**src/rtl/lc3_wb_pkg.sv**
```systemverilog
// Shared types and constants for the LC3 writeback stage and register file.
package lc3_wb_pkg;

    typedef enum logic [1:0] {
        WB_ALU,
        WB_MEM,
        WB_PC,
        WB_ILLEGAL
    } wb_sel_e;

    localparam logic [2:0] NZP_N = 3'b100;
    localparam logic [2:0] NZP_Z = 3'b010;
    localparam logic [2:0] NZP_P = 3'b001;

endpackage

```
**src/rtl/writeback_nzp_calc.sv**
```systemverilog
// Combinational {N,Z,P} condition-code generator; exactly one bit is set for any input.
module writeback_nzp_calc
    import lc3_wb_pkg::*;
#(
    parameter int DATA_W = 16
) (
    input  logic [DATA_W-1:0] data,
    output logic [2:0]        nzp
);

    always_comb begin
        nzp = NZP_P;
        if (data[DATA_W-1]) begin
            nzp = NZP_N;
        end else if (data == '0) begin
            nzp = NZP_Z;
        end
    end

endmodule

```
**src/rtl/writeback_regfile_multi.sv**
```systemverilog
// LC3 writeback stage with register file, NUM_RD registered read ports, NZP psr and sticky
// illegal-select flag. Define LC3_WB_BYPASS_EN to forward a same-edge write onto matching read ports.
module writeback_regfile_multi
    import lc3_wb_pkg::*;
#(
    parameter int  DATA_W   = 16,
    parameter int  NUM_REGS = 8,
    parameter int  NUM_RD   = 2,
    localparam int AW       = $clog2(NUM_REGS)
) (
    input  logic                     clock,
    input  logic                     reset,
    input  logic                     enable_writeback,
    input  logic [1:0]               W_Control,
    input  logic [DATA_W-1:0]        aluout,
    input  logic [DATA_W-1:0]        memout,
    input  logic [DATA_W-1:0]        pcout,
    input  logic [AW-1:0]            dr,
    input  logic [NUM_RD*AW-1:0]     sr,
    output logic [NUM_RD*DATA_W-1:0] vsr,
    output logic [2:0]               psr,
    output logic                     wb_err
);

    wb_sel_e                     sel;
    logic [DATA_W-1:0]           wb_data;
    logic [2:0]                  wb_nzp;
    logic                        wr_en;

    logic [DATA_W-1:0]           rf_q [NUM_REGS];
    logic [DATA_W-1:0]           rf_d [NUM_REGS];
    logic [NUM_RD*DATA_W-1:0]    vsr_q;
    logic [NUM_RD*DATA_W-1:0]    vsr_d;
    logic [2:0]                  psr_q;
    logic [2:0]                  psr_d;
    logic                        err_q;
    logic                        err_d;
    logic [AW-1:0]               rd_addr [NUM_RD];

    assign sel = wb_sel_e'(W_Control);

    always_comb begin
        wb_data = aluout;
        case (sel)
            WB_ALU:  wb_data = aluout;
            WB_MEM:  wb_data = memout;
            WB_PC:   wb_data = pcout;
            default: wb_data = aluout;
        endcase
    end

    writeback_nzp_calc #(.DATA_W(DATA_W)) u_nzp (
        .data (wb_data),
        .nzp  (wb_nzp)
    );

    assign wr_en = enable_writeback && (sel != WB_ILLEGAL);

    for (genvar g = 0; g < NUM_RD; g++) begin : g_rd_addr
        assign rd_addr[g] = sr[g*AW +: AW];
    end

    always_comb begin
        rf_d  = rf_q;
        psr_d = psr_q;
        err_d = err_q;
        if (wr_en) begin
            rf_d[dr] = wb_data;
            psr_d    = wb_nzp;
        end
        if (enable_writeback && (sel == WB_ILLEGAL)) begin
            err_d = 1'b1;
        end
    end

    // Reads sample the pre-edge array; the bypass build overrides with the incoming write.
    always_comb begin
        vsr_d = '0;
        for (int unsigned i = 0; i < NUM_RD; i++) begin
            vsr_d[i*DATA_W +: DATA_W] = rf_q[rd_addr[i]];
`ifdef LC3_WB_BYPASS_EN
            if (wr_en && (dr == rd_addr[i])) begin
                vsr_d[i*DATA_W +: DATA_W] = wb_data;
            end
`endif
        end
    end

    always_ff @(posedge clock or posedge reset) begin
        if (reset) begin
            for (int unsigned i = 0; i < NUM_REGS; i++) begin
                rf_q[i] <= '0;
            end
            vsr_q <= '0;
            psr_q <= '0;
            err_q <= 1'b0;
        end else begin
            rf_q  <= rf_d;
            vsr_q <= vsr_d;
            psr_q <= psr_d;
            err_q <= err_d;
        end
    end

    assign vsr    = vsr_q;
    assign psr    = psr_q;
    assign wb_err = err_q;

endmodule

```
**config.mk**
```make
export PLATFORM = asap7
export DESIGN_NAME = writeback_regfile_multi
export DESIGN_NICKNAME = d
export VERILOG_FILES = /design/src/rtl/lc3_wb_pkg.sv /design/src/rtl/writeback_nzp_calc.sv /design/src/rtl/writeback_regfile_multi.sv
export SDC_FILE = /design/constraint.sdc
export NUM_CORES = 1
export LEC_CHECK = 0
export BUFFER_PORTS_ARGS = -buffer_cell BUFx2_ASAP7_75t_R
export CAP_MARGIN = 15
export CORE_ASPECT_RATIO = 0.7
export CORE_MARGIN = 1
export CORE_UTILIZATION = 55
export CORNER = TC
export DETAILED_ROUTE_END_ITERATION = 6
export PLACE_DENSITY = 0.83
export SLEW_MARGIN = 20
export SYNTH_ARGS = -nofsm -noshare
export SYNTH_HDL_FRONTEND = slang
export SYNTH_SLANG_ARGS = --single-unit
```
**constraint.sdc**
```tcl
# times in ps, capacitances in fF
create_clock -name clock -period 875 [get_ports clock]
set_clock_uncertainty 20 [all_clocks]
set_input_delay 43.75 -clock clock [delete_from_list [all_inputs] [get_ports clock]]
set_output_delay 43.75 -clock clock [all_outputs]
set_load 0.5 [all_outputs]
```
After elaboration in Yosys (flattened, before gate mapping)
Index checks and enable logic that the tools add are counted.

Order comparisons: 4. Eq/ne operators: 4. Multiplexer cells: 12. Bitwise operators: 3. Reductions and logical operators: 4.

Operator list (count): bitwise mux 128 bit (1); binary-select mux 16 bit (select 3 bit) (2); 2-to-1 mux 16 bit (5); demux 16 bit (select 3 bit) (1); one-hot mux 16 bit (2 select lines) (1); zero test 16 bit (1); greater-or-equal comparator 4 bit (second input constant) (3); inverter 3 -> 4 bit (3); == test 2 bit (second input constant) (2); less-than comparator 4 x 1 -> 1 bit (second input constant) (1); logical AND 1 bit (3); 2-to-1 mux 3 bit (1); == test 2 x 1 -> 1 bit (second input constant) (1); 2-to-1 mux 2 bit (1); != test 2 bit (second input constant) (1).

Flip-flop bits (word level): 164. Input bits: 62. Logic and storage cells: 38.

Logic depth before layout (Yosys ltp)
Gate-level depths: netlist (run 1).

Depth after elaboration: 6. Gate-level depth with buffers: 8.

Hierarchy
Synthesis (run 1) repeated with hierarchy kept, for this count alone.

Cell total of the unflattened synthesis: 1089. Area, all modules: 144.313 µm².

By module, submodules not included: writeback_regfile_multi (instances 1, cells an instance 1081, area an instance 143.569 µm²); writeback_nzp_calc (instances 1, cells an instance 8, area an instance 0.744 µm²).

Worst setup path before layout (run 1)
OpenSTA, ideal clock, no wires.

Path type: input port to flip-flop. Start: input W_Control[0]. End: register psr_q[1] (netlist: psr[1]). Setup time: 23.5 ps. Data arrival time: 235.4 ps. Data required time: 831.5 ps. Path slack: 596.1 ps. Stages: 7. Path through: INVx1 -> BUFx2 -> OA211x2 -> AOI21x1 -> OR4x1 -> OR4x1 -> AOI21x1.

Word-level cells in the longest chain between the ends: 5. Elaborated cells on any way between the ends: 8.

RTL lines: from (decl) (RTL line writeback_regfile_multi.sv:14) `input logic [1:0] W_Control,`; == test 2 bit / == test 2 x 1 -> 1 bit (equally long branches) (RTL line writeback_regfile_multi.sv:44) `case (sel)`; one-hot mux 16 bit (2 select lines) (RTL line writeback_regfile_multi.sv:44); zero test 16 bit (RTL line writeback_nzp_calc.sv:15) `end else if (data == '0) begin`; 2-to-1 mux 2 bit (RTL line writeback_nzp_calc.sv:15); 2-to-1 mux 3 bit (RTL line writeback_nzp_calc.sv:13) `if (data[DATA_W-1]) begin`; to (signal assigned) (RTL line writeback_regfile_multi.sv:100) `psr_q <= psr_d;`; to (decl) (RTL line writeback_regfile_multi.sv:34) `logic [2:0] psr_q;`.

Parallel ways exist; a longest one is shown, timed or not. A chain may end at the register's enable or synchronous reset.

Worst setup path after layout (run 1)
Start: input sr[1]. End: register vsr_q[2] (netlist: vsr[2]).

Word-level cells in the longest chain between the ends: 4.

RTL lines: from (decl) (RTL line writeback_regfile_multi.sv:19) `input logic [NUM_RD*AW-1:0] sr,`; inverter 3 -> 4 bit (not written as such) (RTL line writeback_regfile_multi.sv:80) `vsr_d[i*DATA_W +: DATA_W] = rf_q[rd_addr[i]];`; binary-select mux 16 bit (select 3 bit) (RTL line writeback_regfile_multi.sv:80); 2-to-1 mux 16 bit (not written as such) (2 in a row) (RTL line writeback_regfile_multi.sv:80); named net vsr_d[2] (RTL line writeback_regfile_multi.sv:33) `logic [NUM_RD*DATA_W-1:0] vsr_d;`; to (signal assigned) (RTL line writeback_regfile_multi.sv:99) `vsr_q <= vsr_d;`; to (decl) (RTL line writeback_regfile_multi.sv:32) `logic [NUM_RD*DATA_W-1:0] vsr_q;`.

The timed path passes the listed nets, and every way through them passes these cells. The select of a mux whose other input is x is not followed.

==> results of run 1 <==
## cell usage in the layout (no fill, tap or decap), types with 2 or more instances in the layout
cell type / synthesis / layout
BUFx10: 0 / 19
INVx1: 127 / 126
AOI21x1: 19 / 19
OR3x1: 32 / 32
OR3x2: 3 / 3
BUFx3: 14 / 8
NOR2x1: 81 / 81
AO21x1: 112 / 112
OA211x2: 112 / 112
OR4x2: 3 / 3
OR4x1: 5 / 5
INVx4: 0 / 3
BUFx2: 53 / 107
NAND2x1: 209 / 209
OA21x2: 128 / 128
BUFx8: 0 / 3
TIEHIx1: 1 / 164
INVx5: 0 / 2
DFFASRHQNx1: 164 / 164
AND4x1: 2 / 2
## final timing paths
kind                       cells past startpoint                   end  slack [ps]                  from
max reg2reg                                    4      vsr[5]$_DFF_PP0_         662  rf_q[37]$_DFFE_PP0P_
min reg2reg                                    1    psr[2]$_DFFE_PP0P_          40    psr[2]$_DFFE_PP0P_
min                                            5  rf_q[28]$_DFFE_PP0P_          10            memout[12]
min in group asynchronous                      6      vsr[9]$_DFF_PP0_          16                 reset
max                                            5      vsr[2]$_DFF_PP0_         530                 sr[1]
max in group asynchronous                      8  rf_q[44]$_DFFE_PP0P_         632                 reset
## layout make-up
| cell class | instances | area, µm² |
|---|---|---|
| Multi-Input combinational cell | 711 | 68.2 |
| Clock buffer | 26 | 4.72 |
| Clock inverter | 5 | 0.452 |
| Tap cell | 98 | 2.86 |
| Fill cell | 1292 | 94.1 |
| Timing Repair Buffer | 114 | 9.04 |
| Sequential cell | 164 | 62.2 |
| Tie cell | 164 | 7.17 |
| Inverter | 127 | 5.60 |
## stage by stage
| step | power, mW | cells |
|---|---|---|
| detailed placement | 0.530 | 1368 |
| floorplan | 0.498 | 1244 |
| finish | 0.726 | 1409 |
| global route | 0.746 | 1409 |
| CTS | 0.723 | 1404 |
| global placement | 0.526 | 1368 |
## registers in the layout, indices dropped and copies added (netlist names)
register and flops:
vsr 32, wb_err 1, rf_q 128, psr 3
## cells in the mapped netlist
cell	number
AND4x1	2
AOI21x1	19
AO21x1	112
OR3x2	3
INVx1	127
NOR2x1	81
OR2x2	1
AND2x2	1
OR3x1	32
BUFx4f	4
TIEHIx1	1
AO22x2	1
BUFx6f	5
OR4x1	5
OA211x2	112
NAND2x1	209
AND3x1	1
BUFx2	53
BUFx3	14
AO21x2	1
BUFx12f	2
DFFASRHQNx1	164
OR4x2	3
OA21x2	128
## cells by family (layout without fill, tap and decap cells)
| family | after synthesis | after routing |
|---|---|---|
| buffers and inverters | 205 | 272 |
| AND/OR/NAND/NOR | 338 | 338 |
| AO/OA/AOI/OAI | 373 | 373 |
| other | 1 | 164 |
| flip-flops | 164 | 164 |
## timing repair
action                    4_1_cts  5_1_grt
setup buffers                   0        0
hold endpoints to repair      116       25
hold buffers                    5        3
## critical path, stage by stage
cell	delay, ps
BUFx2	62
INVx1	125
OA211x2	89
OR3x1	35
OA21x2	21
## per-layer routing
metal / share of wire (%) / vias up / routed length [µm]
M1: - / 3861 / -
M3: 46 / 920 / 1470
M5: 1.9 / 0 / 59
M4: 16 / 74 / 520
M2: 35 / 5796 / 1130
M6: 0 / 0 / 0
M7: 0 / - / 0
## power by group
part	leakage, nW	internal, mW	switching [mW]	total [mW]
sequential	31.0	0.269	0.0458	0.314
clock	7.41	0.112	0.0839	0.195
combinational	66.2	0.120	0.0960	0.216
==> results.yml, run 1 <==
logic_synthesis:
  synth_comb_area_leader: "compound AO/OA/AOI/OAI gates"
  synthCells: 1081
  yosysTopAreaCell: "DFFASRHQNx1"
  synth-compound-area-share_pct: 26.9
  yosysUniqueCellTypes: 24
  ys_seq_area_share_pct: 43.5
  synth_area_per_cell_um2: 0.132
  synth_fa_ha_area_share_pct: 0
  synth_seq_cells: 164
  synth_area_leaders: "DFFASRHQNx1, NAND2x1, OA211x2, OA21x2, AO21x1"
  synthXorXnorAreaFrac_pct: 0
  synth-simple-area-share_pct: 20.9
  yosysWarnings: 1
  synth_top_area_share_pct: 43.5
  syn_area_um2: 143
finish:
  nets: 1361
  final_cell_area_um2: 160
  syn_to_final_growth_pct: 12.2
  antenna_cells: 0
  drive_gt1_share_pct: 30.2
  utilization_pct: 63.0
drt:
  drc: 0
  via_count: 10700
  drt_wl_total_um: 3180
  final_antenna_net_count: 0
  wl_per_cell_um: 2.26
  dr.pass1.iters: 4
  routed_via_density: 7.56
  first_iter_violations: 377
global_route:
  grt_pass1_wl_um: 4860
  grt_util_m2_pct: 29.3
  busiest_layer: "M2"
  grt_max_degree: 95
  grt_overflow: 0
  first_global_vias: 9201
  grt_util_all_layers_pct: 11.5
  grt_use_m4_pct: 4.34
  grt_use_m3_pct: 21.3
place:
  place_hpwl_um: 2030
  dp_slack_ps: 464
  place_area_um2: 154
  gp_congestion: 0.554
  numPortBuffers: 97
setup_path:
  worstPathArrival_ps: 397
  end_kind: "register"
  crit_type: "input port to register"
  required_ps: 927
  crit_path_max_fanout: 33
  worstSetupStartpointType: "input port"
clock_network:
  postCtsResizedCells: 0
  h-tree-depth: 4
  cts_tree: "done"
  insertion_delay_ps: 87
  clk_path_buf_depth: 2
  cts_sinks: 164
  clkTransAtPathRegs_ps: 15
  numCtsBuffers: 17
  cts_root_buffer: "BUFx4"
die:
  initial_core_util_pct: 56.1
  chipHeight_um: 15.5
  rows: 49
  core_um2: 254
  dieArea_um2: 329
  io_pins: 98
  dieWidth_um: 21.3
sta:
  finalCritPeriodShare_pct: 39.4
  rsz0062_at_grt: "no"
  fin_ws_ps: 530
  holdWs_ps: 9.52
  timing.fmax_ghz: 2.90
  finalSetupViolations: 0
  slew_headroom_pct: 24.2
  drv_slew: 0
  max_slew.worst_pin.slew_ps: 243
  fin_tns_setup_ps: 0
  hold_viol: 0
  fin_crit_ps: 345
power:
  p_leak_nw: 105
  ir_drop_mv: 1.47
  powerDensity_mw_per_mm2: 4530
run:
  maxCapViolations: 0
worst_hold_path:
  hp-class: "input port to register"
run_status:
  outcome: "complete, no violations"
Power figures use the tool's default switching activity.
==> run 2: changes to the inputs <==
- clock period: 875 -> 340 ps (I/O delays scaled with it)
==> results.yml, run 2 (synthesis gave the netlist of run 1 again) <==
die:
  chipHeight_um: 15.5
  core_um2: 254
  rows: 49
  initial_core_util_pct: 56.1
  dieWidth_um: 21.3
  io_pins: 98
  dieArea_um2: 329
setup_path:
  regToRegStartpoint: "rf_q[43]$_DFFE_PP0P_"
  path_cells: "BUFx2 -> BUFx2 -> BUFx6f -> NAND2x1 -> OA211x2 -> AOI21x1 -> OR4x1 -> OR4x1 -> AOI21x1 -> BUFx2"
  worst-path-buf-inv: 4
  path_delay_family: "buffers and inverters"
  r2r-end: "vsr[27]$_DFF_PP0_"
  required_ps: 382
  crit_path_max_fanout: 40
  end_kind: "register"
  reg2reg_slack_ps: 132
  path_common_cell: "BUFx2"
  worstSetupStartpointType: "input port"
  crit_start: "W_Control[1]"
  worstPathArrival_ps: 307
  worstRegToRegCells: 4
  cp_slowest_cell: "OR4x1"
  crit_type: "input port to register"
  crit_path_max_incr_delay_ps: 43
finish:
  syn_to_final_growth_pct: 18.3
  final_cells: 1517
  antenna_cells: 0
  drive_gt1_share_pct: 35.5
  utilization_pct: 66.4
  nets: 1468
  nFillCells: 1274
  mostFrequentLayoutCells: "NAND2x1, BUFx2, DFFASRHQNx1, TIEHIx1, OA21x2"
  layout_commonest_cell: "NAND2x1"
  largest_reg_flops: 128
  largest_register: "rf_q"
drt:
  via_count: 11100
  first_iter_violations: 304
  final_antenna_net_count: 0
  routed_via_density: 7.35
  drt_wl_total_um: 3320
  wl_per_cell_um: 2.19
  dr.pass1.iters: 4
  drc: 0
sta:
  fin_tns_setup_ps: 0
  finalCritPeriodShare_pct: 78.0
  rsz0062_at_grt: "no"
  drv_slew: 0
  timing.fmax_ghz: 3.77
  slew_headroom_pct: 32.1
  hold_viol: 0
  finalSetupViolations: 0
  max_slew.worst_pin.slew_ps: 217
  fin_crit_ps: 265
  fin_ws_ps: 75.0
clock_network:
  clk_path_buf_depth: 2
  cts_root_buffer: "BUFx4"
  clkTransAtPathRegs_ps: 16
  h-tree-depth: 4
  cts_sinks: 164
  cts_setup_buffers: 0
  insertion_delay_ps: 87
  hold_buffers: 80
  postCtsResizedCells: 0
  cts_tree: "done"
  numCtsBuffers: 17
run_status:
  outcome: "complete, no violations"
power:
  p_leak_nw: 115
  ir_drop_mv: 4.71
  powerDensity_mw_per_mm2: 11300
global_route:
  grt_pass1_wl_um: 5170
  grt_overflow: 0
  grt_util_all_layers_pct: 12.2
  grt_max_degree: 85
  first_global_vias: 9867
place:
  dp.cells: 1405
  dp_slack_ps: 31.8
  numPortBuffers: 97
  place_hpwl_um: 2160
  gp_congestion: 0.581
worst_hold_path:
  hp-class: "input port to async pin"
run:
  maxCapViolations: 0
run 2: cell types whose count changed in the layout (fill, tap and decap cells not counted), moves of 3 or more:
cell	previous run	this run
BUFx2	107	176
BUFx3	8	30
BUFx6f	0	15
INVx4	3	6
run 2: stage by stage:
stage / hold slack [ps] / total power, mW / cell area (µm²)
CTS: 3.54 / 1.90 / 169
global placement: 15.4 / 1.37 / 158
finish: 3.49 / 1.90 / 169
floorplan: 7.67 / 1.28 / 150
global route: 3.40 / 1.96 / 169
detailed placement: 14.9 / 1.38 / 158
run 2: layout make-up:
cell class,instances,area [µm²],share of cell area [%]
clock buffer,23,4.48,2.65
clock inverter,9,0.802,0.475
inverter,127,5.60,3.31
multi-input combinational,711,68.2,40.4
sequential,164,62.2,36.8
tap,98,2.86,1.69
tie,164,7.17,4.25
timing repair buffer,221,17.6,10.4
run 2: worst min-delay path: cells and delay by family:
kind / cells / cell delay, ps
buffers and inverters: 7 / 125
run 2: how the worst max path moves through the flow:
stage                     slack [ps]                  to  depth (start not counted)
final                             75  psr[1]$_DFFE_PP0P_                         10
after floorplan                   88  psr[1]$_DFFE_PP0P_                          7
after global placement            39  psr[1]$_DFFE_PP0P_                          8
after CTS                         86  psr[1]$_DFFE_PP0P_                         11
after detailed placement          32  psr[1]$_DFFE_PP0P_                          8
after global routing              77  psr[1]$_DFFE_PP0P_                         11
run 2: report_power, final:
part           switching [mW]  internal (mW)  leakage [nW]  total (mW)
Clock                   0.228          0.282          7.55       0.510
Sequential              0.114          0.691          31.0       0.805
Combinational           0.257          0.332          76.8       0.589
run 2: layer usage:
metal / share of wire, % / wire length (µm) / track usage, %
M2: 34 / 1120 / 31.5
M3: 47 / 1560 / 23.3
M4: 17 / 574 / 3.33
M5: 1.9 / 63 / 2.03
M6: 0.090 / 3 / 0
M7: 0 / 0 / 0
